$ cat src/rtl/fifo_ptr_ctrl_if.sv
// Client/RAM-side signal bundle for the 32-entry FIFO pointer controller.
// master drives requests and observes strobes/status; slave is the controller.
interface fifo_ptr_ctrl_if #(
   parameter int ADDR_W = 5
);
   logic              push;
   logic              pop;
   logic              err_clr;
   logic              wr_en;
   logic              rd_en;
   logic [ADDR_W-1:0] wr_addr;
   logic [ADDR_W-1:0] rd_addr;
   logic [ADDR_W:0]   count;
   logic              full;
   logic              empty;
   logic              afull;
   logic              aempty;
   logic              ovf;
   logic              unf;

   modport master (
      output push, pop, err_clr,
      input  wr_en, rd_en, wr_addr, rd_addr, count,
      input  full, empty, afull, aempty, ovf, unf
   );

   modport slave (
      input  push, pop, err_clr,
      output wr_en, rd_en, wr_addr, rd_addr, count,
      output full, empty, afull, aempty, ovf, unf
   );
endinterface

$ cat src/rtl/fifo_ptr_ctrl.sv
// FIFO pointer/flag controller: gates push/pop against occupancy, advances the
// wrapping RAM address counters and registers occupancy, status and sticky error flags.
module fifo_ptr_ctrl #(
   parameter int ADDR_W    = 5,
   parameter int AFULL_TH  = 28,
   parameter int AEMPTY_TH = 4
) (
   input logic            clk,
   input logic            clr,
   fifo_ptr_ctrl_if.slave bus
);
   localparam int CNT_W = ADDR_W + 1;
   localparam logic [CNT_W-1:0] DEPTH      = CNT_W'(1 << ADDR_W);
   localparam logic [CNT_W-1:0] AFULL_LVL  = CNT_W'(AFULL_TH);
   localparam logic [CNT_W-1:0] AEMPTY_LVL = CNT_W'(AEMPTY_TH);

   logic              wr_en;
   logic              rd_en;
   logic [ADDR_W-1:0] wr_addr_q, wr_addr_d;
   logic [ADDR_W-1:0] rd_addr_q, rd_addr_d;
   logic [CNT_W-1:0]  count_q, count_d;
   logic              full_q, full_d;
   logic              empty_q, empty_d;
   logic              afull_q, afull_d;
   logic              aempty_q, aempty_d;
   logic              ovf_q, ovf_d;
   logic              unf_q, unf_d;

   always_comb begin
      // A pop frees a slot in the same cycle, so push+pop passes through when full.
      wr_en     = bus.push & (~full_q | bus.pop);
      rd_en     = bus.pop & ~empty_q;
      wr_addr_d = wr_addr_q + ADDR_W'(wr_en);
      rd_addr_d = rd_addr_q + ADDR_W'(rd_en);
      count_d   = count_q + CNT_W'(wr_en) - CNT_W'(rd_en);
      full_d    = (count_d == DEPTH);
      empty_d   = (count_d == '0);
      afull_d   = (count_d >= AFULL_LVL);
      aempty_d  = (count_d <= AEMPTY_LVL);
      // A new error in the clearing cycle stays visible.
      ovf_d     = (bus.push & ~wr_en) | (ovf_q & ~bus.err_clr);
      unf_d     = (bus.pop & ~rd_en) | (unf_q & ~bus.err_clr);
   end

   always_ff @(posedge clk) begin
      if (!clr) begin
         wr_addr_q <= '0;
         rd_addr_q <= '0;
         count_q   <= '0;
         full_q    <= 1'b0;
         empty_q   <= 1'b1;
         afull_q   <= 1'b0;
         aempty_q  <= 1'b1;
         ovf_q     <= 1'b0;
         unf_q     <= 1'b0;
      end else begin
         wr_addr_q <= wr_addr_d;
         rd_addr_q <= rd_addr_d;
         count_q   <= count_d;
         full_q    <= full_d;
         empty_q   <= empty_d;
         afull_q   <= afull_d;
         aempty_q  <= aempty_d;
         ovf_q     <= ovf_d;
         unf_q     <= unf_d;
      end
   end

   assign bus.wr_en   = wr_en;
   assign bus.rd_en   = rd_en;
   assign bus.wr_addr = wr_addr_q;
   assign bus.rd_addr = rd_addr_q;
   assign bus.count   = count_q;
   assign bus.full    = full_q;
   assign bus.empty   = empty_q;
   assign bus.afull   = afull_q;
   assign bus.aempty  = aempty_q;
   assign bus.ovf     = ovf_q;
   assign bus.unf     = unf_q;
endmodule

$ cat src/flat_wrapper.sv
// flat-port wrapper written by rule: the top's interface ports become plain ports
module fifo_ptr_ctrl_flat 
#(
   parameter int ADDR_W    = 5,
   parameter int AFULL_TH  = 28,
   parameter int AEMPTY_TH = 4
)
  (clk, clr, bus_push, bus_pop, bus_err_clr, bus_wr_en, bus_rd_en, bus_wr_addr, bus_rd_addr, bus_count, bus_full, bus_empty, bus_afull, bus_aempty, bus_ovf, bus_unf);
  fifo_ptr_ctrl_if #(.ADDR_W(ADDR_W)) bus_i ();
  input logic clk;
  input logic clr;
  input wire logic [$bits(bus_i.push)-1:0] bus_push;
  input wire logic [$bits(bus_i.pop)-1:0] bus_pop;
  input wire logic [$bits(bus_i.err_clr)-1:0] bus_err_clr;
  output wire logic [$bits(bus_i.wr_en)-1:0] bus_wr_en;
  output wire logic [$bits(bus_i.rd_en)-1:0] bus_rd_en;
  output wire logic [$bits(bus_i.wr_addr)-1:0] bus_wr_addr;
  output wire logic [$bits(bus_i.rd_addr)-1:0] bus_rd_addr;
  output wire logic [$bits(bus_i.count)-1:0] bus_count;
  output wire logic [$bits(bus_i.full)-1:0] bus_full;
  output wire logic [$bits(bus_i.empty)-1:0] bus_empty;
  output wire logic [$bits(bus_i.afull)-1:0] bus_afull;
  output wire logic [$bits(bus_i.aempty)-1:0] bus_aempty;
  output wire logic [$bits(bus_i.ovf)-1:0] bus_ovf;
  output wire logic [$bits(bus_i.unf)-1:0] bus_unf;
  assign bus_i.push = bus_push;
  assign bus_i.pop = bus_pop;
  assign bus_i.err_clr = bus_err_clr;
  assign bus_wr_en = bus_i.wr_en;
  assign bus_rd_en = bus_i.rd_en;
  assign bus_wr_addr = bus_i.wr_addr;
  assign bus_rd_addr = bus_i.rd_addr;
  assign bus_count = bus_i.count;
  assign bus_full = bus_i.full;
  assign bus_empty = bus_i.empty;
  assign bus_afull = bus_i.afull;
  assign bus_aempty = bus_i.aempty;
  assign bus_ovf = bus_i.ovf;
  assign bus_unf = bus_i.unf;
  fifo_ptr_ctrl #(.ADDR_W(ADDR_W), .AFULL_TH(AFULL_TH), .AEMPTY_TH(AEMPTY_TH)) u_core (.clk(clk), .clr(clr), .bus(bus_i));
endmodule
$ cat config.mk
export PLATFORM = ihp-sg13g2
export DESIGN_NAME = fifo_ptr_ctrl_flat
export DESIGN_NICKNAME = d
export VERILOG_FILES = /design/src/rtl/fifo_ptr_ctrl_if.sv /design/src/rtl/fifo_ptr_ctrl.sv /design/src/flat_wrapper.sv
export SDC_FILE = /design/constraint.sdc
export NUM_CORES = 1
export LEC_CHECK = 0
export ABC_CLOCK_PERIOD_IN_PS = 1600
export BUFFER_PORTS_ARGS = -buffer_cell sg13g2_buf_4
export CELL_PAD_IN_SITES_DETAIL_PLACEMENT = 0
export CELL_PAD_IN_SITES_GLOBAL_PLACEMENT = 2
export CORE_MARGIN = 22
export CORE_UTILIZATION = 36
export CTS_CLUSTER_DIAMETER = 100
export DETAILED_ROUTE_END_ITERATION = 7
export GPL_TIMING_DRIVEN = 0
export PLACE_DENSITY = 0.87
export SYNTH_ARGS = -nofsm -noshare
export SYNTH_HDL_FRONTEND = slang
export SYNTH_SLANG_ARGS = --single-unit
$ cat constraint.sdc
create_clock -name clk -period 1.6 [get_ports clk]
set_input_delay 0.32 -clock clk [delete_from_list [all_inputs] [get_ports clk]]
set_output_delay 0.32 -clock clk [all_outputs]
set_load 0.02 [all_outputs]
==> impl_metrics.toml, run 1 <==
[run_status]
status = "complete, no violations"

[floorplan]
dieArea_um2 = 15810
dieHeight_um = 125.7
tap_cells = 0
io-pin-count = 29
dieWidth_um = 125.7
start_util_pct = 37.11
rows = 21
coreArea_um2 = 6477

[critical_path]
reg2reg_depth = 8
crit_type = "reg2reg"
setup.worst_path.end_class = "register"
path_cells = "buf_16 -> buf_1 -> and2_1 -> and3_1 -> o21ai_1 -> and3_1 -> a221oi_1 -> a21o_1"
required_ns = 1.68
cp_max_fo = 8
crit_slowest_cell = "dfrbpq_1"
slowest_delay_ns = 0.25
critPathLaunchType = "register"
critPathArrivalTime_ns = 1.53
crit_top_cell = "and3_1"

[timing]
fin_crit_ns = 1.452
hold_viol = 0
slew_violations = 0
drv_fanout = 0
setup_viol_count_final = 0
relSlewSlack_pct = 92.85
period_share_pct = 90.75
max_slew.worst_pin.slew_ns = 0.1792
finalSetupTns_ns = 0
fmax_ghz = 0.6887
rsz0062_at_grt = "false"
fin_skew_ns = 0.004238
setup_ws_ns = 0.1480

[grt]
grt_usage_pct = 4.032
grt_pass1_vias = 1156
antenna_found_initial = 0
grt_remaining_overflow = 0
grt_pass1_wl_um = 6998
grt_max_degree = 9

[placed_design]
io_buffers = 28
gp_congestion = 0.4845
dp_hpwl_um = 3603
place_ws_ns = 0.05431
place_inst = 196

[clock_tree]
cts_setup_buffers = 0
cts_buffers = 5
hold_buffers = 0
cts_tree = "done"
ctsResizeCount = 0
clkTransAtPathRegs_ns = 0.05
clock-sinks = 22
clock_latency_ns = 0.19
cts_htree_levels = 2
clockBufferDepth = 2
cts-root-buf = "buf_4"

[synth]
synthFlopType = "dfrbpq_1"
yosysMostFrequentCell = "nor2_1"
synth.yosys.seq_area_share_pct = 44.83
syn_avg_cell_area_um2 = 17.05
synthesis.area_um2 = 2404
synth_common_cells = "nor2_1 (23), dfrbpq_1 (22), xor2_1 (9), and2_1 (8), nand2_1 (8)"
netlist_instances = 141
synth_top_area_share_pct = 44.83
synth_largest_area_cell = "dfrbpq_1"
yosysUniqueCellTypes = 37
yosysWarnings = 1
synth_seq_cells = 22
synthTopCellsByArea = "dfrbpq_1 (45%), nor2_1 (6.9%), xor2_1 (5.4%)"

[routing]
metal2_length_um = 2465
drt-vias-per-instance = 5.251
dr.pass1.iters = 4
wl_per_cell_um = 21.89
num_vias = 1066
drc = 0
drt_iter0_drc = 56
maxUsedRoutingLayer = "Metal4"
wl_metal3_um = 1938
antenna_left = 0
wl_metal4_um = 40
drt-total-wl_um = 4444

[layout]
final_nets = 208
nFillCells = 410
drive_above_1_share_pct = 24.63
final_cells = 203
area_growth_pct = 28.53
insertedDiodeCount = 0

[run]
drv_cap = 0

[worst_hold_path]
worstHoldPathType = "in2reg"
min_path_cells = 2

[power_and_ir_drop]
ir_drop_uv = 3219
p_leak_nw = 225.1
p_per_area_nw_per_um2 = 588.3
[per-layer routing]
| layer | up-vias | track usage [%] |
|---|---|---|
| Metal3 | 8 | 6.778 |
| Metal2 | 454 | 9.706 |
| Metal5 | - | 0 |
| Metal1 | 604 | - |
| Metal4 | 0 | 0 |
[logic make-up (layout without fill, tap and decap cells)]
logic type	Yosys count	after routing	synth area share (%)
other cells	1	22	0.3019
flops	22	22	44.83
mux	1	1	0.8302
compound gates	17	17	7.694
simple gates	73	73	28.98
xor+xnor	16	16	9.661
buf+inv	11	52	7.698
[critical path: cells and delay by family (launching register included)]
family                 cells  cell delay, ns
AO/OA/AOI/OAI              3            0.40
buffers and inverters      2            0.26
flip-flops                 1            0.25
AND/OR/NAND/NOR            3            0.42
[metrics by stage]
step	power, mW	utilization [%]	area (µm²)	hold WS, ns
3_3_place_gp	1.567	45.74	2963	0.2999
2_1_floorplan	1.356	-	2556	0.3394
3_5_place_dp	1.584	46.41	3006	0.3065
6_report	1.818	47.70	3090	0.2967
5_1_grt	1.918	47.70	3090	0.2909
4_1_cts	1.839	47.70	3090	0.2883
[sequential cells by signal, indices dropped and copies added (netlist names)]
name and count:
u_core.bus.aempty 1, u_core.bus.afull 1, u_core.bus.count 6, u_core.bus.empty 1, u_core.bus.full 1, u_core.bus.ovf 1
u_core.bus.rd_addr 5, u_core.bus.unf 1, u_core.bus.wr_addr 5
[path summary, 6_finish.rpt]
kind                            slack [ns]                end                start
worst min register to register        0.32     u_core.bus.unf       u_core.bus.unf
worst max-delay path                  0.15  u_core.bus.aempty  u_core.bus.count[0]
worst min-delay path                  0.30   u_core.bus.empty                  clr
worst max register to register        0.15  u_core.bus.aempty  u_core.bus.count[0]
[placed cells by master (no fill, tap or decap), types with 4 or more instances in the layout]
cell / instances
buf_1: 7
buf_4: 33
o21ai_1: 4
xor2_1: 9
and2_1: 8
nand3_1: 4
inv_1: 6
nand2_1: 8
a21oi_1: 5
nand4_1: 5
xnor2_1: 7
nor2_1: 23
dfrbpq_1: 22
tiehi: 22
[power breakdown]
part | switching (mW) | total [mW] | internal, mW
combinational | 0.297 | 0.624 | 0.327
sequential | 0.0699 | 0.943 | 0.873
clock | 0.132 | 0.252 | 0.119
[cell type report]
| cell class | count | area (µm²) | share of cell area [%] |
|---|---|---|---|
| multi-input cells | 107 | 1134 | 36.70 |
| tie cells | 22 | 159.7 | 5.167 |
| flip-flops and latches | 22 | 1078 | 34.88 |
| plain buffers | 5 | 145.2 | 4.698 |
| repair buffers | 34 | 450.0 | 14.56 |
| clock inverters | 2 | 10.89 | 0.3523 |
| inverters | 6 | 39.92 | 1.292 |
| clock buffers | 5 | 72.58 | 2.349 |
No activity file was read; power rests on OpenSTA's default activity.
==> run 2: changes to the inputs <==
Settings changed: CORE_MARGIN 22 to 25, PLACE_DENSITY 0.87 to 0.89.
==> run 2 against run 1 <==
  * Clock skew increased by 0.0011 ns
  * Via count increased by 3.4%
  * Clock power decreased by 2%
  * Count of clock-buffer cells in the layout unchanged
  * Sequential share of layout area unchanged
  * Register-to-register slack improved by 0.02 ns
  * Wire length increased by 0.83%
  * Combinational power about the same
  * Final cell count unchanged
  * Global-route usage decreased by 0.31 points
  * Core utilization increased by 0.28 points
  * Critical path depth unchanged
  * Critical endpoint is now u_core.bus.empty
==> impl_metrics.toml, run 2 (synthesized netlist as in run 1, its figures left out) <==
[floorplan]
rows = 21
dieWidth_um = 131.7
coreArea_um2 = 6439
start_util_pct = 37.33
io-pin-count = 29
dieHeight_um = 131.7
dieArea_um2 = 17350
tap_cells = 0

[critical_path]
critPathArrivalTime_ns = 1.51
critPathLaunchType = "register"
setup.worst_path.end_class = "register"
crit_type = "reg2reg"
cp_max_fo = 8
rr_startpoint = "u_core.bus.empty"
reg2reg_depth = 8
path_cells = "nand2b_2 -> inv_4 -> buf_1 -> nand2_1 -> a221oi_1 -> a21oi_1 -> or3_1 -> a21oi_2"
required_ns = 1.67
slowest_delay_ns = 0.23
crit_slowest_cell = "dfrbpq_1"
r2r-end = "u_core.bus.empty"
r2r_slack_ns = 0.17

[routing]
num_vias = 1102
drc = 0
drt-total-wl_um = 4481
wl_per_cell_um = 22.07
drt_iter0_drc = 61
metal2_length_um = 2438
wl_metal4_um = 62
dr.pass1.iters = 4
wl_metal3_um = 1979
antenna_left = 0
drt-vias-per-instance = 5.429

[timing]
fmax_ghz = 0.6975
fin_crit_ns = 1.434
setup_ws_ns = 0.1663
rsz0062_at_grt = "false"
relSlewSlack_pct = 92.94
fin_skew_ns = 0.005375
slew_violations = 0
drv_fanout = 0
finalSetupTns_ns = 0
max_slew.worst_pin.slew_ns = 0.1769
hold_viol = 0
whs_ns = 0.3021
period_share_pct = 89.60
setup_viol_count_final = 0

[power_and_ir_drop]
p_per_area_nw_per_um2 = 587.7
p_leak_nw = 225.9
pwr-share-clk_pct = 13.6
power_frac_seq_pct = 51.9
p_sw_share_pct = 27.36
comb_power_share_pct = 34.5
p_switching_uw = 496.8
ir_drop_uv = 4188
p_int_mw = 1.319

[clock_tree]
clock_latency_ns = 0.20
hold_buffers = 0
cts_tree = "done"
clock-sinks = 22
cts-root-buf = "buf_4"
cts_buffers = 5
ctsResizeCount = 0
cts_setup_buffers = 0
clkTransAtPathRegs_ns = 0.05
clockBufferDepth = 2
cts_htree_levels = 2

[placed_design]
place_ws_ns = 0.05507
io_buffers = 28
dp_hpwl_um = 3661
place_inst = 196
gp_congestion = 0.4855

[grt]
antenna_found_initial = 0
grt_max_degree = 9
grt_pass1_wl_um = 7250
grt_pass1_vias = 1167
grt_usage_pct = 3.719
grt_remaining_overflow = 0

[layout]
final_cells = 203
area_growth_pct = 28.53
fin_util_pct = 47.99
multi_input_area_um2 = 1134
largest_reg_flops = 6
final_common_cell = "buf_4"
seq_area_um2 = 1078
drive_above_1_share_pct = 24.63
final_cell_mix = "buf_4 (33), nor2_1 (23), dfrbpq_1 (22), tiehi (22), xor2_1 (9)"
final_nets = 208
insertedDiodeCount = 0
nFillCells = 390

[worst_hold_path]
hold_start = "clr"
min_path_cells = 2
worstHoldPathType = "in2reg"
hold_end = "u_core.bus.count[4]"

[run_status]
status = "complete, no violations"

[run]
drv_cap = 0
run 2: how the worst max path moves through the flow:
stage,slack (ns),endpoint,start
2_1_floorplan,0.40,u_core.bus.aempty,bus_push
3_3_place_gp,0.21,u_core.bus.aempty,bus_pop
3_5_place_dp,0.06,u_core.bus.empty,bus_pop
4_1_cts,0.15,u_core.bus.aempty,u_core.bus.count[0]
5_1_grt,0.03,u_core.bus.aempty,u_core.bus.count[0]
6_report,0.17,u_core.bus.empty,u_core.bus.empty
run 2: through the flow:
| step | cell area [µm²] | total power [mW] |
|---|---|---|
| after floorplan | 2556 | 1.356 |
| after global placement | 2963 | 1.569 |
| after detailed placement | 3006 | 1.588 |
| after CTS | 3090 | 1.834 |
| after global routing | 3090 | 1.915 |
| final | 3090 | 1.816 |
run 2: layout make-up:
type / count / share of cell area [%]
buffer: 5 / 4.698
timing repair buffer: 34 / 14.56
clock buffer: 5 / 2.349
multi-input combinational: 107 / 36.70
tie: 22 / 5.167
inverter: 6 / 1.292
sequential: 22 / 34.88
clock inverter: 2 / 0.3523
run 2: power groups by stage:
stage                     registers (mW)  clock network [mW]  logic (mW)
final                              0.943               0.247       0.626
after global routing               0.954               0.274       0.686
after CTS                          0.944               0.253       0.637
after detailed placement           0.954                   0       0.635
after global placement             0.950                   0       0.618
after floorplan                    0.990                   0       0.365
run 2: metal layers:
metal | global-route usage (%) | up-vias | share of wire, %
Metal1 | - | 599 | -
Metal2 | 9.285 | 484 | 54
Metal3 | 5.961 | 19 | 44
Metal4 | 0 | 0 | 1.4
Metal5 | 0 | - | 0
run 2: worst max-delay path: cells and delay by family, from the launching register on:
kind / cells / cell delay (ns)
compound gates: 3 / 0.39
buf+inv: 2 / 0.21
flops: 1 / 0.23
simple gates: 3 / 0.48
==> run 3: changes to the inputs <==
Settings changed: CAP_MARGIN set to 20, CORE_UTILIZATION 36 to 37, CTS_BUF_LIST set to sg13g2_buf_8, PLACE_DENSITY 0.89 to 0.91, TNS_END_PERCENT set to 100.
==> run 3 against run 2 <==
  * Count of clock-buffer cells in the layout unchanged
  * Sequential share of layout area down 0.50 points
  * Highest routed layer unchanged
  * Critical endpoint unchanged
  * Largest power group unchanged
  * Hold slack better by 0.021 ns
  * Critical path type unchanged
==> impl_metrics.toml, run 3 (synthesized netlist as in run 1, its figures left out) <==
[run_status]
status = "complete, no violations"

[clock_tree]
cts_tree = "done"
hold_buffers = 0
cts_htree_levels = 2
cts_buffers = 5
cts-root-buf = "buf_8"
clock_latency_ns = 0.14
cts_setup_buffers = 0
clock-sinks = 22
ctsResizeCount = 0
clkTransAtPathRegs_ns = 0.03
clockBufferDepth = 2

[power_and_ir_drop]
p_leak_nw = 201.5
total_power_mw = 1.951
p_per_area_nw_per_um2 = 622.3
ir_drop_uv = 3896

[worst_hold_path]
min_path_cells = 2
hold_start = "u_core.bus.unf"
hold_end = "u_core.bus.unf"
worstHoldPathType = "reg2reg"

[routing]
dr.pass1.iters = 4
num_vias = 1100
antenna_left = 0
wl_metal4_um = 46
wl_per_cell_um = 21.91
drc = 0
drt_iter0_drc = 40
drt-vias-per-instance = 5.419
drt-total-wl_um = 4447
wl_metal3_um = 1960
metal2_length_um = 2439

[timing]
finalSetupTns_ns = 0
setup_ws_ns = 0.1530
slew_violations = 0
setup_viol_count_final = 0
fin_crit_ns = 1.447
period_share_pct = 90.44
fmax_ghz = 0.6911
max_slew.worst_pin.slew_ns = 0.1765
drv_fanout = 0
hold_viol = 0
rsz0062_at_grt = "false"
fin_skew_ns = 0.002700
relSlewSlack_pct = 92.96

[critical_path]
required_ns = 1.62
setup.worst_path.end_class = "register"
r2r_slack_ns = 0.15
r2r-end = "u_core.bus.empty"
rr_startpoint = "u_core.bus.count[0]"
crit_type = "reg2reg"
reg2reg_depth = 8
critPathLaunchType = "register"
cp_max_fo = 8
critPathArrivalTime_ns = 1.47

[placed_design]
dp_hpwl_um = 3659
io_buffers = 28
place_ws_ns = 0.04448
place_inst = 196
gp_congestion = 0.4771

[floorplan]
start_util_pct = 39.67
dieArea_um2 = 17060
dieHeight_um = 130.6
io-pin-count = 29
coreArea_um2 = 6060
rows = 20
dieWidth_um = 130.6
tap_cells = 0

[layout]
nFillCells = 357
final_cell_mix = "buf_4 (28), nor2_1 (23), dfrbpq_1 (22), tiehi (22), xor2_1 (9)"
insertedDiodeCount = 0
final_cells = 203
fin_util_pct = 51.74
largest_reg_flops = 6
final_common_cell = "buf_4"
drive_above_1_share_pct = 24.63
area_growth_pct = 30.41
final_nets = 208

[grt]
grt_usage_pct = 3.728
grt_remaining_overflow = 0
antenna_found_initial = 0
grt_max_degree = 9
grt_pass1_wl_um = 7185
grt_pass1_vias = 1152

[run]
drv_cap = 0
## run 3: cell count changes in the layout (fill, tap and decap cells not counted)
cell and change:
buf_4 -5, buf_8 +5
## run 3: how the worst max path moves through the flow
stage,from,to,slack [ns],cells after the start
5_1_grt,u_core.bus.count[0],u_core.bus.full,0.02,8
2_1_floorplan,bus_push,u_core.bus.aempty,0.40,6
6_report,u_core.bus.count[0],u_core.bus.empty,0.15,8
3_5_place_dp,bus_push,u_core.bus.aempty,0.04,9
4_1_cts,u_core.bus.count[0],u_core.bus.aempty,0.14,8
3_3_place_gp,bus_pop,u_core.bus.aempty,0.19,7
## run 3: power breakdown
| part | internal [mW] | switching (mW) | total [mW] |
|---|---|---|---|
| clock network | 0.234 | 0.145 | 0.379 |
| logic | 0.327 | 0.299 | 0.626 |
| registers | 0.876 | 0.0694 | 0.946 |
## run 3: metal layers
metal   global-route usage, %  vias up  part of all wire (%)
Metal3                  6.223       14                    44
Metal4                      0        0                   1.0
Metal5                      0        -                     0
Metal1                      -      601                     -
Metal2                  8.981      485                    55
## run 3: layout make-up
class	instances	area, µm²	area share [%]
clock inverter	2	10.89	0.3472
tie	22	159.7	5.093
inverter	6	39.92	1.273
timing repair buffer	34	450.0	14.35
buffer	5	145.2	4.630
clock buffer	5	117.9	3.762
multi-input combinational	107	1134	36.17
sequential	22	1078	34.37
## run 3: metrics by stage
stage / cell area (µm²) / hold slack [ns]
global placement: 2963 / 0.3006
global route: 3135 / 0.3541
detailed placement: 3006 / 0.3102
CTS: 3135 / 0.3175
floorplan: 2556 / 0.3394
finish: 3135 / 0.3228
## run 3: worst max-delay path: stages, from the launching register on
cell      delay [ns]
dfrbpq_1        0.23
buf_16          0.10
buf_1           0.17
nand4_1         0.17
nor3_2          0.11
mux2_2          0.16
xor2_1          0.10
or3_1           0.21
a21oi_2         0.08
